===== config.mk =====
export PLATFORM = asap7
export DESIGN_NAME = switch_port_arbiter
export DESIGN_NICKNAME = d
export VERILOG_FILES = /design/src/rtl/switch_arb_pkg.sv /design/src/rtl/switch_port_arbiter_rr_out_ctrl.sv /design/src/rtl/switch_port_arbiter.sv
export SDC_FILE = /design/constraint.sdc
export NUM_CORES = 1
export LEC_CHECK = 0
export BUFFER_PORTS_ARGS = -buffer_cell BUFx2_ASAP7_75t_R
export CAP_MARGIN = 20
export CORE_MARGIN = 1.2
export CORE_UTILIZATION = 25
export CORNER = WC
export DETAILED_ROUTE_END_ITERATION = 16
export REMOVE_ABC_BUFFERS = 1
export SYNTH_ARGS = -nofsm -noshare
export SYNTH_HDL_FRONTEND = slang
export SYNTH_SLANG_ARGS = --single-unit

===== constraint.sdc =====
# times in ps, capacitances in fF
create_clock -name clk -period 520 [get_ports clk]
set_input_delay 26 -clock clk [delete_from_list [all_inputs] [get_ports clk]]
set_output_delay 26 -clock clk [all_outputs]
set_load 2 [all_outputs]

===== src/rtl/switch_arb_pkg.sv =====
// Shared constants, types and the round-robin pick helper for the switch port arbiter.
package switch_arb_pkg;

    localparam int NUM_PORTS        = 4;
    localparam int ADDR_W           = 2;
    localparam int DEFAULT_MAX_HOLD = 16;

    typedef logic [ADDR_W-1:0] port_idx_t;
    typedef logic [7:0]        hold_cnt_t;

    typedef enum logic {
        OUT_IDLE,
        OUT_BUSY
    } out_state_e;

    typedef struct packed {
        logic      found;
        port_idx_t idx;
    } rr_pick_t;

    function automatic port_idx_t nextIdx(input port_idx_t idx);
        return port_idx_t'((int'(idx) + 1) % NUM_PORTS);
    endfunction

    // Walks from farthest to nearest so the requester closest to ptr is the last one written.
    function automatic rr_pick_t rrPick(input logic [NUM_PORTS-1:0] req, input port_idx_t ptr);
        rr_pick_t pick;
        int       c;
        pick = '0;
        for (int k = NUM_PORTS - 1; k >= 0; k--) begin
            c = (int'(ptr) + k) % NUM_PORTS;
            if (req[c]) begin
                pick.found = 1'b1;
                pick.idx   = port_idx_t'(c);
            end
        end
        return pick;
    endfunction

endpackage


===== src/rtl/switch_port_arbiter_rr_out_ctrl.sv =====
// One output port's owner FSM: round-robin pointer, hold counter and watchdog release.
module rr_out_ctrl
    import switch_arb_pkg::*;
#(
    parameter int MAX_HOLD = DEFAULT_MAX_HOLD
) (
    input  logic                 clk,
    input  logic                 reset,
    input  logic [NUM_PORTS-1:0] i_req,
    output logic                 o_busy,
    output port_idx_t            o_sel,
    output logic                 o_timeout,
    output logic                 o_forceRelease
);

    out_state_e           r_state, w_nextState;
    port_idx_t            r_sel, w_nextSel;
    port_idx_t            r_ptr, w_nextPtr;
    port_idx_t            w_arbPtr;
    hold_cnt_t            r_hold, w_nextHold;
    logic                 r_timeout, w_nextTimeout;
    logic [NUM_PORTS-1:0] w_arbReq;
    logic                 w_ownerReq;
    logic                 w_forceRelease;
    logic                 w_release;
    rr_pick_t             w_pick;

    assign w_ownerReq     = i_req[r_sel];
    assign w_forceRelease = (r_state == OUT_BUSY) && w_ownerReq && (r_hold >= hold_cnt_t'(MAX_HOLD));
    assign w_release      = (r_state == OUT_BUSY) && (!w_ownerReq || w_forceRelease);

    // On release the old owner is excluded and the search starts just past it.
    always_comb begin
        w_arbPtr = r_ptr;
        w_arbReq = i_req;
        if (w_release) begin
            w_arbPtr        = nextIdx(r_sel);
            w_arbReq[r_sel] = 1'b0;
        end
    end

    assign w_pick = rrPick(w_arbReq, w_arbPtr);

    always_comb begin
        w_nextState   = r_state;
        w_nextSel     = r_sel;
        w_nextPtr     = r_ptr;
        w_nextHold    = r_hold;
        w_nextTimeout = 1'b0;
        case (r_state)
            OUT_IDLE: begin
                if (w_pick.found) begin
                    w_nextState = OUT_BUSY;
                    w_nextSel   = w_pick.idx;
                    w_nextHold  = 8'd1;
                end
            end
            OUT_BUSY: begin
                if (w_release) begin
                    w_nextPtr     = w_arbPtr;
                    w_nextTimeout = w_forceRelease;
                    if (w_pick.found) begin
                        w_nextSel  = w_pick.idx;
                        w_nextHold = 8'd1;
                    end else begin
                        w_nextState = OUT_IDLE;
                        w_nextHold  = 8'd0;
                    end
                end else if (r_hold < hold_cnt_t'(MAX_HOLD)) begin
                    w_nextHold = r_hold + 8'd1;
                end
            end
            default: w_nextState = OUT_IDLE;
        endcase
    end

    always_ff @(posedge clk) begin
        if (reset) begin
            r_state   <= OUT_IDLE;
            r_sel     <= '0;
            r_ptr     <= '0;
            r_hold    <= '0;
            r_timeout <= 1'b0;
        end else begin
            r_state   <= w_nextState;
            r_sel     <= w_nextSel;
            r_ptr     <= w_nextPtr;
            r_hold    <= w_nextHold;
            r_timeout <= w_nextTimeout;
        end
    end

    assign o_busy         = (r_state == OUT_BUSY);
    assign o_sel          = r_sel;
    assign o_timeout      = r_timeout;
    assign o_forceRelease = w_forceRelease;

endmodule


===== src/rtl/switch_port_arbiter.sv =====
// Top of the per-output round-robin arbiter: request decode, blocked inputs and grant merge.
module switch_port_arbiter
    import switch_arb_pkg::*;
#(
    parameter int MAX_HOLD = DEFAULT_MAX_HOLD
) (
    input  logic                             clk,
    input  logic                             reset,
    input  logic [NUM_PORTS-1:0]             valid_in,
    input  logic [NUM_PORTS-1:0][ADDR_W-1:0] addr_in,
    output logic [NUM_PORTS-1:0]             grant_o,
    output logic [NUM_PORTS-1:0]             out_busy,
    output logic [NUM_PORTS-1:0][ADDR_W-1:0] out_sel,
    output logic [NUM_PORTS-1:0]             timeout_o
);

    logic [NUM_PORTS-1:0] r_blocked;
    logic [NUM_PORTS-1:0] w_blockSet;
    logic [NUM_PORTS-1:0] w_force;
    logic [NUM_PORTS-1:0] w_busy;
    logic [NUM_PORTS-1:0] w_timeout;
    logic [NUM_PORTS-1:0] w_grant;
    logic [NUM_PORTS-1:0] w_reqByOut [NUM_PORTS];
    port_idx_t            w_sel      [NUM_PORTS];

    always_comb begin
        for (int j = 0; j < NUM_PORTS; j++) begin
            w_reqByOut[j] = '0;
            for (int i = 0; i < NUM_PORTS; i++) begin
                w_reqByOut[j][i] = valid_in[i] && (addr_in[i] == port_idx_t'(j)) && !r_blocked[i];
            end
        end
    end

    for (genvar g = 0; g < NUM_PORTS; g++) begin : gen_out
        rr_out_ctrl #(
            .MAX_HOLD(MAX_HOLD)
        ) u_ctrl (
            .clk           (clk),
            .reset         (reset),
            .i_req         (w_reqByOut[g]),
            .o_busy        (w_busy[g]),
            .o_sel         (w_sel[g]),
            .o_timeout     (w_timeout[g]),
            .o_forceRelease(w_force[g])
        );
        assign out_sel[g] = w_sel[g];
    end

    always_comb begin
        w_grant    = '0;
        w_blockSet = '0;
        for (int j = 0; j < NUM_PORTS; j++) begin
            if (w_busy[j]) begin
                w_grant[w_sel[j]] = 1'b1;
            end
            if (w_force[j]) begin
                w_blockSet[w_sel[j]] = 1'b1;
            end
        end
    end

    // A timed-out input stays locked out until it drops valid for at least one cycle.
    always_ff @(posedge clk) begin
        if (reset) begin
            r_blocked <= '0;
        end else begin
            r_blocked <= (r_blocked | w_blockSet) & valid_in;
        end
    end

    assign grant_o   = w_grant;
    assign out_busy  = w_busy;
    assign timeout_o = w_timeout;

endmodule


== Word level (Yosys, flattened, before mapping) ==
Index checks and enable logic that the tools add are counted.

* Register bits after elaboration: 60
* Input port bits: 14
* Output and inout port bits: 20
* Word-level logic and storage cells: 357

* $add $sub $neg: 20
* Order comparisons: 32
* Equal/unequal tests: 24
* Multiplexer cells: 136
* Bitwise gates (word level): 36
* Reduce and logical (&&, ||, !) cells: 88

{| class="wikitable"
|+ Operators with widths
! operator !! number
|-
| 2-to-1 mux 8 bit || 12
|-
| one-hot mux 8 bit (2 select lines) || 4
|-
| logical AND 1 bit || 48
|-
| < comparator 3 x 4 -> 1 bit (second input constant) || 12
|-
| 2-to-1 mux 1 bit || 48
|-
| 2-to-1 mux 3 bit || 16
|-
| 2-to-1 mux 4 bit || 12
|-
| binary-select mux 1 bit (select 2 bit) || 20
|-
| adder 8 x 1 -> 8 bit (second input constant) || 4
|-
| greater-or-equal comparator 8 x 5 -> 1 bit (second input constant) || 4
|-
| < comparator 8 x 5 -> 1 bit (second input constant) || 4
|-
| bitwise OR 4 bit || 7
|-
| < comparator 2 x 3 -> 1 bit (second input constant) || 8
|-
| 2-to-1 mux 2 bit || 12
|-
| OR reduction 2 bit || 12
|-
| AND 4 bit || 5
|-
| adder 2 x 1 -> 2 bit (second input constant) || 8
|-
| adder 2 bit (second input constant) || 8
|-
| equality test 2 bit (second input constant) || 8
|-
| inverter 4 bit || 4
|-
| one-hot mux 2 bit (2 select lines) || 4
|-
| AND reduction 2 bit || 8
|-
| AND 1 bit (first input constant) || 12
|-
| != test 3 bit (second input constant) || 4
|-
| 11 further kinds || 52
|}

== Longest topological paths before layout ==
* Word-level depth: 23
* Depth in mapped cells: 11

== By module ==
Synthesis repeated with hierarchy kept, for this count alone.

* Cell total of the unflattened synthesis: 447
* Area total of the unflattened synthesis: 54.952 um^2

{| class="wikitable"
|+ By module, submodules not included
! module !! instances !! cells an instance !! area an instance (um^2) !! seq. area each (um^2)
|-
| rr_out_ctrl (gen_out[0].u_ctrl ...) || 3 || 92 || 11.577 || 3.208
|-
| rr_out_ctrl (gen_out[3].u_ctrl) || 1 || 102 || 12.714 || 3.208
|-
| switch_port_arbiter || 1 || 69 || 7.509 || 1.166
|}

== Worst setup path after synthesis ==
No wires, ideal clock.

* Path kind: register -> register
* From: reg gen_out[3].u_ctrl.r_sel[0]
* To: reg gen_out[3].u_ctrl.r_sel[0]
* Arrival time: 501.3 ps
* Required time: 492.7 ps
* Slack: -8.6 ps
* Stages on the path, launching flop included: 12
* Buffers on the path: 3
* Clock period less this slack: 528.6 ps
* Path through: DFFHQNx1 -> BUFx6f -> NOR2x1 -> AND2x2 -> OR5x1 -> OA211x2 -> BUFx4f -> OR2x2 -> NAND3x1 -> OA211x2 -> OA211x2 -> BUFx3

* Cells in the longest elaborated chain, start to end: 18
* Elaborated cells on any way between the ends: 39

{| class="wikitable"
|+ RTL lines
! what !! line !! RTL
|-
| start, declared || switch_port_arbiter_rr_out_ctrl.sv:17 || <nowiki>port_idx_t r_sel, w_nextSel;</nowiki>
|-
| start signal, assigned || switch_port_arbiter_rr_out_ctrl.sv:86 || <nowiki>r_sel <= w_nextSel;</nowiki>
|-
| binary-select mux 1 bit (select 2 bit) || switch_port_arbiter_rr_out_ctrl.sv:28 || <nowiki>assign w_ownerReq = i_req[r_sel];</nowiki>
|-
| 2-to-1 mux 1 bit (implied by the code) || switch_port_arbiter_rr_out_ctrl.sv:28 ||
|-
| logical AND 1 bit (2 in a row) || switch_port_arbiter_rr_out_ctrl.sv:29 || <nowiki>assign w_forceRelease = (r_state == OUT_BUSY) && w_ownerReq && (r_hold >= hold_cnt_t'(MAX_HOLD));</nowiki>
|-
| logical OR 1 bit || switch_port_arbiter_rr_out_ctrl.sv:30 || <nowiki>assign w_release = (r_state == OUT_BUSY) && (!w_ownerReq || w_forceRelease);</nowiki>
|-
| logical AND 1 bit || switch_port_arbiter_rr_out_ctrl.sv:30 ||
|-
| 2-to-1 mux 2 bit || switch_port_arbiter_rr_out_ctrl.sv:36 || <nowiki>if (w_release) begin</nowiki>
|-
| adder 2 bit || switch_arb_pkg.sv:31 || <nowiki>c = (int'(ptr) + k) % NUM_PORTS;</nowiki>
|-
| binary-select mux 1 bit (select 2 bit) || switch_arb_pkg.sv:32 || <nowiki>if (req[c]) begin</nowiki>
|-
| 2-to-1 mux 1 bit (implied by the code) (2 in a row) || switch_arb_pkg.sv:32 ||
|-
| 2-to-1 mux 3 bit (4 in a row) || switch_arb_pkg.sv:32 ||
|-
| 2-to-1 mux 2 bit || switch_port_arbiter_rr_out_ctrl.sv:52, switch_port_arbiter_rr_out_ctrl.sv:62 ||
|-
| 2-to-1 mux 2 bit || switch_port_arbiter_rr_out_ctrl.sv:59 || <nowiki>if (w_release) begin</nowiki>
|-
| one-hot mux 2 bit (2 select lines) || switch_port_arbiter_rr_out_ctrl.sv:50 || <nowiki>case (r_state)</nowiki>
|}

Parallel ways exist; a longest one is shown, timed or not. The select of a mux whose other input is x is not followed.
A chain may end at the register's enable or synchronous reset.

== Worst setup path after layout ==
* From: reg gen_out[1].u_ctrl.r_sel[0]
* To: reg gen_out[1].u_ctrl.r_sel[0]

* Cells in the longest elaborated chain, start to end: 18
* Elaborated cells on any way between the ends: 39

{| class="wikitable"
|+ RTL lines
! what !! line
|-
| start, declared || switch_port_arbiter_rr_out_ctrl.sv:17
|-
| start signal, assigned || switch_port_arbiter_rr_out_ctrl.sv:86
|-
| binary-select mux 1 bit (select 2 bit) || switch_port_arbiter_rr_out_ctrl.sv:28
|-
| 2-to-1 mux 1 bit (implied by the code) || switch_port_arbiter_rr_out_ctrl.sv:28
|-
| logical AND 1 bit (2 in a row) || switch_port_arbiter_rr_out_ctrl.sv:29
|-
| logical OR 1 bit || switch_port_arbiter_rr_out_ctrl.sv:30
|-
| logical AND 1 bit || switch_port_arbiter_rr_out_ctrl.sv:30
|-
| 2-to-1 mux 2 bit || switch_port_arbiter_rr_out_ctrl.sv:36
|-
| adder 2 bit || switch_arb_pkg.sv:31
|-
| binary-select mux 1 bit (select 2 bit) || switch_arb_pkg.sv:32
|-
| 2-to-1 mux 1 bit (implied by the code) (2 in a row) || switch_arb_pkg.sv:32
|-
| 2-to-1 mux 3 bit (4 in a row) || switch_arb_pkg.sv:32
|-
| 2-to-1 mux 2 bit || switch_port_arbiter_rr_out_ctrl.sv:52, switch_port_arbiter_rr_out_ctrl.sv:62
|-
| 2-to-1 mux 2 bit || switch_port_arbiter_rr_out_ctrl.sv:59
|-
| one-hot mux 2 bit (2 select lines) || switch_port_arbiter_rr_out_ctrl.sv:50
|}

Parallel ways exist; a longest one is shown, timed or not. The select of a mux whose other input is x is not followed.

==> flow_summary.toml <==
[worst_setup_path]
crit_type = "reg -> reg"
cp.arrival_ps = 602
cp-end-kind = "flip-flop"
required_ps = 607
cp_max_fo = 7
start_kind = "flip-flop"

[run]
maxCapViolCount = 0

[cts]
cts_tree = "done"
cts.path.max_buffers = 2
clkTransAtPathRegs_ps = 42
htree_levels = 2
cts.sinks = 48
clkLatencyLatePin_ps = 86
numCtsBuffers = 5
root_buffer = "BUFx4"

[routing]
drtPass1Iterations = 4
drt_wl_total_um = 1380
vias = 4681
drc = 0
first_iter_violations = 145
wl_per_cell_um = 2.13
postRouteAntennaNets = 0
viasPerCell = 7.23

[place]
portBuffers = 33
place_congestion = 0.569
dp.cells = 616
dp.final_hpwl_um = 1070

[sta]
max-slew-margin-rel_pct = 34.5
worst_pin_slew_ps = 210
max_freq_mhz = 1940
setup_violations = 0
rsz0062_at_grt = "yes"
period_needed_ps = 515
hold_viol = 0
finalCritPeriodShare_pct = 99.0
slew_viol_final = 0
skew_ps = 5.38
hold_ws_ps = 5.72

[pwr]
powerDensity_nw_per_um2 = 3470
p_leak_nw = 787
peakVddDrop_v = 0.000990

[layout]
diodes = 0
fill_cells = 1013
drive_gt1_share_pct = 41.7
mostFrequentLayoutCells = "BUFx2 (89), DFFHQNx1 (47), INVx1 (42), NAND2x1 (35)"
fin_nets = 552
final_common_cell = "BUFx2"
syn_to_final_growth_pct = 14.4
multi_input_area_um2 = 35.4
fin_cells = 647
seq_area_um2 = 14.0

[grt]
grt_overflow = 0
grt_pass1_wl_um = 2130
grt_usage_pct = 5.45
grt_pass1_vias = 4286
grt_max_degree = 25

[floorplanning]
die_w_um = 17.2
start_util_pct = 25.5
rows = 54
dieArea_um2 = 297
core_area_um2 = 216
die_h_um = 17.2
ios = 34

[yosys]
syn_avg_cell_area_um2 = 0.116
synth_comb_area_leader = "simple AND/OR/NAND/NOR gates"
synth-xor-area-share_pct = 0.291
synthAdderAreaFrac_pct = 0
yosysWarningCount = 1
synth_cell_types = 45
synth_area_um2 = 55.1
synth_seq_area_share_pct = 25.4
yosys.area_share.simple_pct = 34.3
synth_compound_area_share_pct = 29.6
netlist_instances = 473
synth_seq_cells = 48

[outcome]
outcome = "completed"

[hold_path]
min_path_type = "in -> reg"
==> Yosys cell counts (all sizes together) <==
cell type  instances  area share [%]
AND2              29             4.7
AND3              22             3.5
AND4              14             2.6
AND5               9             1.9
AO21              31             4.9
AO211              1            0.42
AO22               2            0.50
AO221              4             1.1
AO31               2            0.85
AO32               7             1.5
AO33               1            0.26
AOI21             14             3.0
AOI211             3            0.95
AOI22              4             1.1
AOI221             1            0.37
BUF               38             6.2
DFFHQN            48              25
INV               50             4.2
NAND2             36             5.8
NAND3              2            0.58
NOR2              30             4.8
NOR3               1            0.29
OA21              21             3.9
OA211             18             3.8
OA22               1            0.26
OA31               6             2.4
OA33               8             2.1
OAI21              8             1.7
OAI22              2            0.53
OR2               18             2.9
OR3               25             4.0
OR4                6             1.1
OR5               10             2.1
XNOR2              1            0.29
==> critical path: stages (launching register included) <==
cell and delay, ps:
DFFHQNx1 105, BUFx3 44, INVx3 11, AND5x1 30
OR4x2 84, AO21x2 50, AOI22x1 52, BUFx3 46
BUFx2 28, AOI22x1 13, AO32x1 51
==> worst paths after layout <==
| path | start | end | slack (ps) | depth (start not counted) |
|---|---|---|---|---|
| max | gen_out[1].u_ctrl.o_sel[0]$_SDFFE_PP0P_ | gen_out[1].u_ctrl.o_sel[0]$_SDFFE_PP0P_ | 5 | 10 |
| min | valid_in[0] | r_blocked[0]$_SDFF_PP0_ | 6 | 4 |
| max reg2reg | gen_out[1].u_ctrl.o_sel[0]$_SDFFE_PP0P_ | gen_out[1].u_ctrl.o_sel[0]$_SDFFE_PP0P_ | 5 | 10 |
| min reg2reg | r_blocked[2]$_SDFF_PP0_ | r_blocked[2]$_SDFF_PP0_ | 93 | 1 |
==> power by group <==
| part | total (mW) | switching (mW) | leakage [nW] | internal [mW] |
|---|---|---|---|---|
| clock network | 0.0506 | 0.0285 | 14.5 | 0.0221 |
| logic | 0.0723 | 0.0380 | 646 | 0.0337 |
| registers | 0.0961 | 0.00508 | 126 | 0.0909 |
==> metal layers <==
metal / global-route usage [%] / share of wire (%) / routed length (um)
M6: 0 / 0 / 0
M2: 12.6 / 40 / 544
M5: 1.11 / 2.0 / 28
M3: 11.0 / 50 / 682
M7: 0 / 0 / 0
M4: 1.59 / 8.7 / 120
==> kinds of logic after synthesis <==
group                  count (synthesis)
AO/OA/AOI/OAI                        134
XOR/XNOR                               1
AND/OR/NAND/NOR                      202
flip-flops                            48
buffers and inverters                 88
==> state kept, by name, indices dropped and copies added (netlist names) <==
signal / cells
gen_out.u_ctrl.o_busy: 4
gen_out.u_ctrl.o_sel: 8
gen_out.u_ctrl.o_timeout: 4
gen_out.u_ctrl.r_hold: 20
gen_out.u_ctrl.r_ptr: 8
r_blocked: 4
==> stage by stage <==
| stage | TNS [ps] | setup WS, ps | total power [mW] | instance area (um2) | utilization [%] |
|---|---|---|---|---|---|
| finish | 0 | 5.38 | 0.219 | 63.0 | 29.2 |
| global route | -4.32 | -2.83 | 0.226 | 63.0 | 29.2 |
| global placement | -0.558 | -0.558 | 0.166 | 60.2 | 27.9 |
| detailed placement | -29.5 | -10.5 | 0.167 | 60.2 | 27.9 |
| floorplan | -74.5 | -24.3 | 0.148 | 51.6 | - |
| CTS | 0 | 0.567 | 0.218 | 61.8 | 28.6 |
==> final cells by class <==
| cell class | instances | area share (%) |
|---|---|---|
| clock inverters | 1 | 0.116 |
| repair buffers | 96 | 11.6 |
| flip-flops and latches | 48 | 22.2 |
| well taps | 108 | 5.00 |
| inverters | 50 | 3.68 |
| multi-input cells | 337 | 56.2 |
| clock buffers | 7 | 1.25 |
==> what timing repair did <==
action | CTS | global route
gates resized for setup | 3 | 4
setup buffers | 4 | 15
endpoints found under the hold margin | 4 | 0
pin swaps | 1 | 14
hold buffers | 4 | 0
endpoints found under the setup margin | 4 | 6
Power figures use the tool's default switching activity.
